===== src/rtl/conv_wgt_ctrl.sv =====
`default_nettype none
// ============================================================================
// Module   : conv_wgt_ctrl
// Purpose  : Kernel-weight controller for the conv datapath. Host writes land
//            in a shadow bank. A commit request arms the controller, and the
//            next frame start copies the whole shadow bank into the active
//            bank in a single edge, so weights never change mid-frame. The
//            pixel-valid strobe is also delayed by the convolver latency.
// Ports    : clk, rst         - clock, synchronous active-high reset
//            i_sof            - frame-start pulse (vertical blanking)
//            i_dvld / o_dvld  - pixel valid in / delayed by CONV_LAT
//            i_wr_vld, o_wr_rdy, i_wr_addr, i_wr_data - tap write handshake
//            i_commit         - make shadow active at next frame start
//            o_flt_weight     - active bank, flat, tap k at [FW*(k+1)-1:FW*k]
//            o_pend           - write or commit outstanding
//            o_cmt_done       - one-cycle pulse when active bank updates
//            o_err            - one-cycle pulse after out-of-range write
// Revision : 1.0 - initial release
// ============================================================================
module conv_wgt_ctrl #(
    parameter int KERNEL_NUM = 25,
    parameter int FILTER_WTH = 8,
    parameter int AW         = 5,
    parameter int CONV_LAT   = 7
) (
    input  logic                             clk,
    input  logic                             rst,
    input  logic                             i_sof,
    input  logic                             i_dvld,
    input  logic                             i_wr_vld,
    output logic                             o_wr_rdy,
    input  logic [AW-1:0]                    i_wr_addr,
    input  logic [FILTER_WTH-1:0]            i_wr_data,
    input  logic                             i_commit,
    output logic [FILTER_WTH*KERNEL_NUM-1:0] o_flt_weight,
    output logic                             o_dvld,
    output logic                             o_pend,
    output logic                             o_cmt_done,
    output logic                             o_err
);

    localparam logic [1:0] c_IDLE  = 2'd0;
    localparam logic [1:0] c_LOAD  = 2'd1;
    localparam logic [1:0] c_ARMED = 2'd2;

    logic [1:0]                        r_state;
    logic                              r_wr_rdy;
    logic                              r_pend;
    logic                              r_cmt_done;
    logic                              r_err;
    logic [FILTER_WTH*KERNEL_NUM-1:0]  r_shadow;
    logic [FILTER_WTH*KERNEL_NUM-1:0]  r_active;
    logic [CONV_LAT-1:0]               r_dvld_pipe;

    logic w_wr_acc;
    logic w_in_range;
    logic w_commit;

    assign w_wr_acc   = i_wr_vld && r_wr_rdy;
    assign w_in_range = ({{(32-AW){1'b0}}, i_wr_addr} < 32'(KERNEL_NUM));
    assign w_commit   = (r_state == c_ARMED) && i_sof;

    // Control FSM; all status outputs are registered alongside the state.
    always_ff @(posedge clk) begin
        if (rst) begin
            r_state    <= c_IDLE;
            r_wr_rdy   <= 1'b1;
            r_pend     <= 1'b0;
            r_cmt_done <= 1'b0;
            r_err      <= 1'b0;
        end else begin
            r_cmt_done <= 1'b0;
            r_err      <= w_wr_acc && !w_in_range;
            case (r_state)
                c_IDLE, c_LOAD: begin
                    // Commit wins over a concurrent write; the write still
                    // lands in shadow and is part of this commit. A frame
                    // start in the same cycle is deliberately not honoured.
                    if (i_commit) begin
                        r_state  <= c_ARMED;
                        r_wr_rdy <= 1'b0;
                        r_pend   <= 1'b1;
                    end else if (w_wr_acc) begin
                        r_state  <= c_LOAD;
                        r_pend   <= 1'b1;
                    end
                end
                c_ARMED: begin
                    if (i_sof) begin
                        r_state    <= c_IDLE;
                        r_wr_rdy   <= 1'b1;
                        r_pend     <= 1'b0;
                        r_cmt_done <= 1'b1;
                    end
                end
                default: begin
                    r_state  <= c_IDLE;
                    r_wr_rdy <= 1'b1;
                    r_pend   <= 1'b0;
                end
            endcase
        end
    end

    // Shadow bank: out-of-range addresses match no tap, so data is dropped.
    always_ff @(posedge clk) begin
        if (rst) begin
            r_shadow <= '0;
        end else if (w_wr_acc) begin
            for (int k = 0; k < KERNEL_NUM; k++) begin
                if (i_wr_addr == AW'(k)) begin
                    r_shadow[k*FILTER_WTH +: FILTER_WTH] <= i_wr_data;
                end
            end
        end
    end

    // Active bank: whole-bank copy at the armed frame start.
    always_ff @(posedge clk) begin
        if (rst) begin
            r_active <= '0;
        end else if (w_commit) begin
            r_active <= r_shadow;
        end
    end

    // Valid delay line, independent of the FSM.
    generate
        if (CONV_LAT == 1) begin : g_pipe_one
            always_ff @(posedge clk) begin
                if (rst) r_dvld_pipe <= '0;
                else     r_dvld_pipe <= i_dvld;
            end
        end else begin : g_pipe_multi
            always_ff @(posedge clk) begin
                if (rst) r_dvld_pipe <= '0;
                else     r_dvld_pipe <= {r_dvld_pipe[CONV_LAT-2:0], i_dvld};
            end
        end
    endgenerate

    assign o_wr_rdy     = r_wr_rdy;
    assign o_pend       = r_pend;
    assign o_cmt_done   = r_cmt_done;
    assign o_err        = r_err;
    assign o_flt_weight = r_active;
    assign o_dvld       = r_dvld_pipe[CONV_LAT-1];

endmodule
`default_nettype wire

===== config.mk =====
export PLATFORM = ihp-sg13g2
export DESIGN_NAME = conv_wgt_ctrl
export DESIGN_NICKNAME = d
export VERILOG_FILES = /design/src/rtl/conv_wgt_ctrl.sv
export SDC_FILE = /design/constraint.sdc
export NUM_CORES = 1
export LEC_CHECK = 0
export BUFFER_PORTS_ARGS = -buffer_cell sg13g2_buf_1
export CAP_MARGIN = 15
export CELL_PAD_IN_SITES_DETAIL_PLACEMENT = 0
export CELL_PAD_IN_SITES_GLOBAL_PLACEMENT = 1
export CORE_ASPECT_RATIO = 1.4
export CORE_MARGIN = 18
export CORE_UTILIZATION = 53
export DETAILED_ROUTE_END_ITERATION = 10
export GPL_TIMING_DRIVEN = 0
export PLACE_DENSITY_LB_ADDON = 0.1
export SYNTH_ARGS = -nofsm -noshare
export SYNTH_HDL_FRONTEND = slang
export SYNTH_SLANG_ARGS = --single-unit

===== constraint.sdc =====
create_clock -name clk -period 2.85 [get_ports clk]
set_input_delay 0.1425 -clock clk [delete_from_list [all_inputs] [get_ports clk]]
set_output_delay 0.1425 -clock clk [all_outputs]
set_load 0.05 [all_outputs]

# Word-level counts from Yosys, hierarchy flattened
# Cells that the tools add are included.
[totals] ff_bits=413 inputBits=19
[classes] order_cmp=1 eq_ne=29 n_mux=12 n_bitwise=1 reduce_logical=35
[ops] cell="AND reduction 2 bit" n=27
[ops] cell="equality test 5 bit, second input constant" n=9
[ops] cell="equality test 5 x 4 -> 1 bit, second input constant" n=8
[ops] cell="equality test 5 x 3 -> 1 bit, second input constant" n=4
[ops] cell="equality test 5 x 2 -> 1 bit, second input constant" n=2
[ops] cell="2-to-1 mux 1 bit" n=6
[ops] cell="2-to-1 mux 2 bit" n=3
[ops] cell="equality test 5 x 1 -> 1 bit, second input constant" n=1
[ops] cell="logical NOT 5 bit" n=1
[ops] cell="less-than comparator 5 bit, second input constant" n=1
[ops] cell="!= test 2 bit, second input constant" n=2
[ops] cell="one-hot mux 1 bit (2 select lines)" n=2
[ops] cell="one-hot mux 2 bit (2 select lines)" n=1
[ops] cell="OR reduction 2 bit" n=2
[ops] cell="logical AND 1 bit" n=3
[ops] cell="!= test 3 bit, second input constant" n=1
[ops] cell="equality test 2 x 1 -> 1 bit, second input constant" n=1
[ops] cell="equality test 2 bit, second input constant" n=1
[ops] cell="logical NOT 2 bit" n=1
[ops] cell="logical NOT 1 bit" n=1
[ops] cell="NOT 1 bit" n=1

# Depth between registers and ports, before layout
[logic_depth] depth_word=4 mapped_depth=7 ltp_nobuf=3

# Least setup slack after synthesis
# OpenSTA, ideal clock, no wires.
[synth_timing] path_kind="register to register" from="register r_wr_rdy (netlist: o_wr_rdy)" to="register r_shadow[48]" setup_time_ns=0.118 arrival_time_ns=0.989 required_ns=2.732 path_slack_ns=1.743 stages_incl_launch_ff=7 period_less_slack_ns=1.107 cell_sequence="dfrbpq_1 -> buf_8 -> and2_1 -> buf_2 -> nand4_1 -> buf_4 -> mux2_1"
[synth_between] elab_chain_cells=2
[synth_lines] element="from (decl)" line_no="47" source="logic r_wr_rdy;"
[synth_lines] element="from (signal assigned)" line_no="67" source="r_wr_rdy <= 1'b1;"
[synth_lines] element="from (signal assigned)" line_no="81" source="r_wr_rdy <= 1'b0;"
[synth_lines] element="from (signal assigned)" line_no="91" source="r_wr_rdy <= 1'b1;"
[synth_lines] element="logical AND 1 bit" line_no="59" source="assign w_wr_acc = i_wr_vld && r_wr_rdy;"
[synth_lines] element="AND reduction 2 bit (no source line)"
[synth_lines] element="to (signal, indexed assignment)" line_no="112" source="r_shadow[k*FILTER_WTH +: FILTER_WTH] <= i_wr_data;"
[synth_lines] element="to (decl)" line_no="51" source="logic [FILTER_WTH*KERNEL_NUM-1:0] r_shadow;"
# No other way between the ends.
# A chain may end at the register's enable or synchronous reset.

# Worst setup path after layout
[layout_timing] from="register r_state[1]" to="register r_active[150] (netlist: o_flt_weight[150])"
[layout_between] elab_chain_cells=2
[layout_lines] element="from (decl)" line_no="46" source="logic [1:0] r_state;"
[layout_lines] element="from (signal assigned)" line_no="66" source="r_state <= c_IDLE;"
[layout_lines] element="from (signal assigned)" line_no="80" source="r_state <= c_ARMED;"
[layout_lines] element="from (signal assigned)" line_no="84" source="r_state <= c_LOAD;"
[layout_lines] element="equality test 2 bit" line_no="61" source="assign w_commit = (r_state == c_ARMED) && i_sof;"
[layout_lines] element="logical AND 1 bit" line_no="61"
[layout_lines] element="to (signal assigned)" line_no="123" source="r_active <= r_shadow;"
[layout_lines] element="to (decl)" line_no="52" source="logic [FILTER_WTH*KERNEL_NUM-1:0] r_active;"
# No other way between the ends.

==> flow_summary.html <==
<table>
<tr><th>Metric</th><th>Value</th></tr>
<tr><th colspan="2">Global routing</th></tr>
<tr><td>Total overflow reported by the global router</td><td>0</td></tr>
<tr><td>Vias in the first global route</td><td>12480</td></tr>
<tr><td>Number of antenna violations at the first check in global routing</td><td>0</td></tr>
<tr><td>Pin count of the biggest net entering global routing</td><td>9</td></tr>
<tr><td>Global-route usage over all layers</td><td>10.22%</td></tr>
<tr><td>Wire length of the first global-routing pass</td><td>95.85 mm</td></tr>
<tr><th colspan="2">Logic synthesis</th></tr>
<tr><td>Portion of netlist area occupied by mux cells</td><td>21.56%</td></tr>
<tr><td>Main combinational cell family by area after synthesis</td><td>multiplexers</td></tr>
<tr><td>Area share of and/or/nand/nor cells after synthesis</td><td>12.96%</td></tr>
<tr><td>Commonest cells post-synth</td><td>sg13g2_nor2b_1 (417), sg13g2_dfrbpq_1 (413), sg13g2_mux2_1 (400)</td></tr>
<tr><td>Yosys warning count</td><td>1</td></tr>
<tr><td>Largest cells by area after synthesis</td><td>sg13g2_dfrbpq_1 (60%), sg13g2_mux2_1 (22%), sg13g2_nor2b_1 (11%)</td></tr>
<tr><td>Number of unique standard cell types used by synthesis</td><td>26</td></tr>
<tr><td>Primary flip-flop cell chosen by synthesis mapping</td><td>sg13g2_dfrbpq_1</td></tr>
<tr><td>Number of flip-flops and latches in the synthesized netlist</td><td>413</td></tr>
<tr><td>Area fraction of the dominant cell type after synthesis</td><td>60.12%</td></tr>
<tr><td>Cell type with the highest aggregate area in the netlist</td><td>sg13g2_dfrbpq_1</td></tr>
<tr><td>Mean instance size in the synthesized netlist</td><td>23.70 um^2</td></tr>
<tr><td>Fraction of synthesized cell area in xor and xnor cells</td><td>0%</td></tr>
<tr><td>Synthesized netlist cell count</td><td>1420</td></tr>
<tr><td>Synthesized area</td><td>0.03366 mm^2</td></tr>
<tr><td>Compound-cell area share of the yosys netlist</td><td>0.1456%</td></tr>
<tr><td>Most numerous cell in the Yosys netlist</td><td>sg13g2_nor2b_1</td></tr>
<tr><td>Seq/Total Area, Yosys</td><td>60.12%</td></tr>
<tr><th colspan="2">Clocking</th></tr>
<tr><td>Number of clock buffers inserted by TritonCTS</td><td>61</td></tr>
<tr><td>Count of buffers added by post-CTS timing repair for setup</td><td>0</td></tr>
<tr><td>Max Root-Sink Buffers</td><td>3</td></tr>
<tr><td>CTS HTree Levels</td><td>3</td></tr>
<tr><td>Insertion delay of the later-clocked pin in the worst-skew pair</td><td>0.28 ns</td></tr>
<tr><td>Clock Sinks</td><td>413</td></tr>
<tr><td>Register clock-pin slew on the reported worst setup and hold paths</td><td>0.03 ns</td></tr>
<tr><td>Clock Root Buffer</td><td>sg13g2_buf_16</td></tr>
<tr><td>TritonCTS clock tree</td><td>built</td></tr>
<tr><th colspan="2">Placed design</th></tr>
<tr><td>Port-buffer cells</td><td>217</td></tr>
<tr><td>Total placed instance area</td><td>0.03886 mm^2</td></tr>
<tr><td>Final HPWL DP</td><td>50.31 mm</td></tr>
<tr><td>Weighted congestion at the end of routability-driven global placement</td><td>0.5171</td></tr>
<tr><td>Worst setup timing slack at the placement stage</td><td>0.7810 ns</td></tr>
<tr><th colspan="2">Timing</th></tr>
<tr><td>Unrepaired setup endpoints after global routing</td><td>false</td></tr>
<tr><td>F_max</td><td>576.5 MHz</td></tr>
<tr><td>Fin Clk Skew</td><td>0.006031 ns</td></tr>
<tr><td>Period utilisation layout</td><td>60.86%</td></tr>
<tr><td>Final Max Tran Viols</td><td>0</td></tr>
<tr><td>Total Negative Setup Slacks</td><td>0 ns</td></tr>
<tr><td>Final hold violations</td><td>0</td></tr>
<tr><td>Minimum setup slack in the final design</td><td>1.115 ns</td></tr>
<tr><td>Slew HR</td><td>81.35%</td></tr>
<tr><td>Fin crit period</td><td>1.735 ns</td></tr>
<tr><td>Worst Tran Pin Value</td><td>0.4677 ns</td></tr>
<tr><td>Worst Hold Margin</td><td>0.1222 ns</td></tr>
<tr><td>Setup-violating endpoint count in the final report</td><td>0</td></tr>
<tr><td>Number of max-fanout violations in the final report</td><td>0</td></tr>
<tr><th colspan="2">Pwr</th></tr>
<tr><td>Total power divided by cell area</td><td>319.5 mW/mm^2</td></tr>
<tr><td>Leakage power</td><td>1582 nW</td></tr>
<tr><td>Power, Total</td><td>13.38 mW</td></tr>
<tr><td>Worst voltage drop across the vdd grid</td><td>3.581 mV</td></tr>
<tr><th colspan="2">Layout</th></tr>
<tr><td>Proportion of layout cells with a drive suffix above 1</td><td>7.570%</td></tr>
<tr><td>Diodes inserted</td><td>0</td></tr>
<tr><td>Number of nets in the layout</td><td>2222</td></tr>
<tr><td>Post-route cell area</td><td>0.04188 mm^2</td></tr>
<tr><td>Total of fill cells in the finished design</td><td>2867</td></tr>
<tr><td>Layout overhead on the synthesized area</td><td>24.44%</td></tr>
<tr><th colspan="2">Worst setup path</th></tr>
<tr><td>Max stage delay cell, worst path</td><td>sg13g2_buf_1</td></tr>
<tr><td>Launching element type of the critical path</td><td>flip-flop</td></tr>
<tr><td>Class of the most critical setup path</td><td>reg -&gt; reg</td></tr>
<tr><td>Data required time at the worst endpoint</td><td>3.01 ns</td></tr>
<tr><td>Chain of cells forming the critical path</td><td>buf_8, nand3b_1, buf_2, buf_8, buf_1, buf_8, buf_1, mux2_1, nor2b_1</td></tr>
<tr><td>Data arrival time of the critical path</td><td>1.89 ns</td></tr>
<tr><td>Largest stage delay on the critical path</td><td>0.37 ns</td></tr>
<tr><td>CP endpoint kind</td><td>flip-flop</td></tr>
<tr><td>Cell repeated most along the worst path</td><td>sg13g2_buf_8</td></tr>
<tr><td>CP max FO</td><td>8</td></tr>
<tr><th colspan="2">Drt</th></tr>
<tr><td>Routed length on Metal4</td><td>714 um</td></tr>
<tr><td>Number of vias per cell after detailed routing</td><td>5.092</td></tr>
<tr><td>Sum of routed wire segments on Metal2</td><td>35.69 mm</td></tr>
<tr><td>Count of antenna-violating nets left after detailed routing</td><td>0</td></tr>
<tr><td>Number of iterations in the first detailed-routing pass</td><td>4</td></tr>
<tr><td>Metal3 wire length</td><td>28.14 mm</td></tr>
<tr><td>1st-iter DRT viols</td><td>477</td></tr>
<tr><td>Total Routed Length</td><td>64.55 mm</td></tr>
<tr><td>Number of vias after detailed routing</td><td>11230</td></tr>
<tr><td>Number of design rule violations left after detail routing</td><td>0</td></tr>
<tr><td>Avg WL per Cell</td><td>29.26 um</td></tr>
<tr><th colspan="2">Flow run</th></tr>
<tr><td>Reported max-cap violation count</td><td>0</td></tr>
<tr><th colspan="2">Floorplanning</th></tr>
<tr><td>Row cnt</td><td>78</td></tr>
<tr><td>Number of tap cells added at floorplan</td><td>0</td></tr>
<tr><td>DIE AREA</td><td>0.08320 mm^2</td></tr>
<tr><td>Core ar.</td><td>0.06269 mm^2</td></tr>
<tr><td>Die height</td><td>334.2 um</td></tr>
<tr><td>Width of the die</td><td>249.0 um</td></tr>
<tr><td>Initial Utilization</td><td>53.68%</td></tr>
<tr><td>Ports placed on the boundary</td><td>224</td></tr>
<tr><th colspan="2">Outcome</th></tr>
<tr><td>Outcome</td><td>finished clean</td></tr>
<tr><th colspan="2">Hold path</th></tr>
<tr><td>Type of the tightest min-delay check</td><td>in -&gt; reg</td></tr>
</table>
-- per-layer routing --
layer / up-vias / part of all wire (%) / track usage (%)
Metal1: 6223 / - / -
Metal2: 4945 / 55 / 25.61
Metal3: 65 / 44 / 15.94
Metal4: 0 / 1.1 / 0.2737
Metal5: - / 0 / 0
-- worst max-delay path: cells and delay by family (launching register included) --
| kind | cells | cell delay (ns) |
|---|---|---|
| DFF | 1 | 0.18 |
| buffers and inverters | 6 | 1.07 |
| muxes | 1 | 0.23 |
| and+or+nand+nor | 2 | 0.12 |
-- registers in the layout (all words and copies together), names as in the netlist --
register,cells
o_flt_weight,200
r_shadow,200
r_dvld_pipe,7
r_state,2
o_cmt_done,1
o_err,1
o_pend,1
o_wr_rdy,1
-- report_power, final --
group	switching, mW	internal, mW
clock network	1.69	3.34
logic	0.284	0.180
registers	0.00819	7.89
-- cell families after synthesis --
logic type             count (synthesis)
AND/OR/NAND/NOR                      468
flip-flops                           413
multiplexers                         400
buffers and inverters                133
AO/OA/AOI/OAI                          5
other                                  1
-- final cells by class --
class                      instances  area (um^2)  share of cell area, %
tie                              413         2997                  7.157
inverter                           2        10.89                0.02599
clock buffer                      66         2972                  7.096
sequential                       413        20230                  48.31
timing repair buffer             308         2263                  5.402
multi-input combinational        873        11670                  27.86
buffer                           131         1736                  4.146
-- through the flow --
step,std cells,util [%]
finish,2206,66.80
global route,2206,66.80
CTS,2206,66.80
detailed placement,2137,61.98
global placement,2049,60.96
floorplan,1832,-
-- worst paths after layout --
| check | start | endpoint | slack (ns) | cells past startpoint |
|---|---|---|---|---|
| max | r_state[1]$_SDFFE_PP0P_ | o_flt_weight[150]$_SDFFE_PP0P_ | 1.12 | 9 |
| min | i_sof | r_state[1]$_SDFFE_PP0P_ | 0.12 | 3 |
| max reg2reg | r_state[1]$_SDFFE_PP0P_ | o_flt_weight[150]$_SDFFE_PP0P_ | 1.12 | 9 |
| min reg2reg | r_dvld_pipe[4]$_SDFF_PP0_ | r_dvld_pipe[5]$_SDFF_PP0_ | 0.26 | 1 |
-- cell usage in the layout (no fill, tap or decap), drive strengths merged, types with 5 or more instances in the layout --
cell type | synthesis | routed
buf | 131 | 502
nor2b | 420 | 420
dfrbpq | 413 | 413
tiehi | 1 | 413
mux2 | 400 | 400
nand4 | 13 | 13
nand2b | 7 | 7
or3 | 5 | 5
nor4 | 5 | 5
-- timing repair --
item,4_1_cts,5_1_grt
resized for setup,0,0
endpoints found under the hold margin,3,0
hold buffers,3,0
No activity file was read; power rests on OpenSTA's default activity.
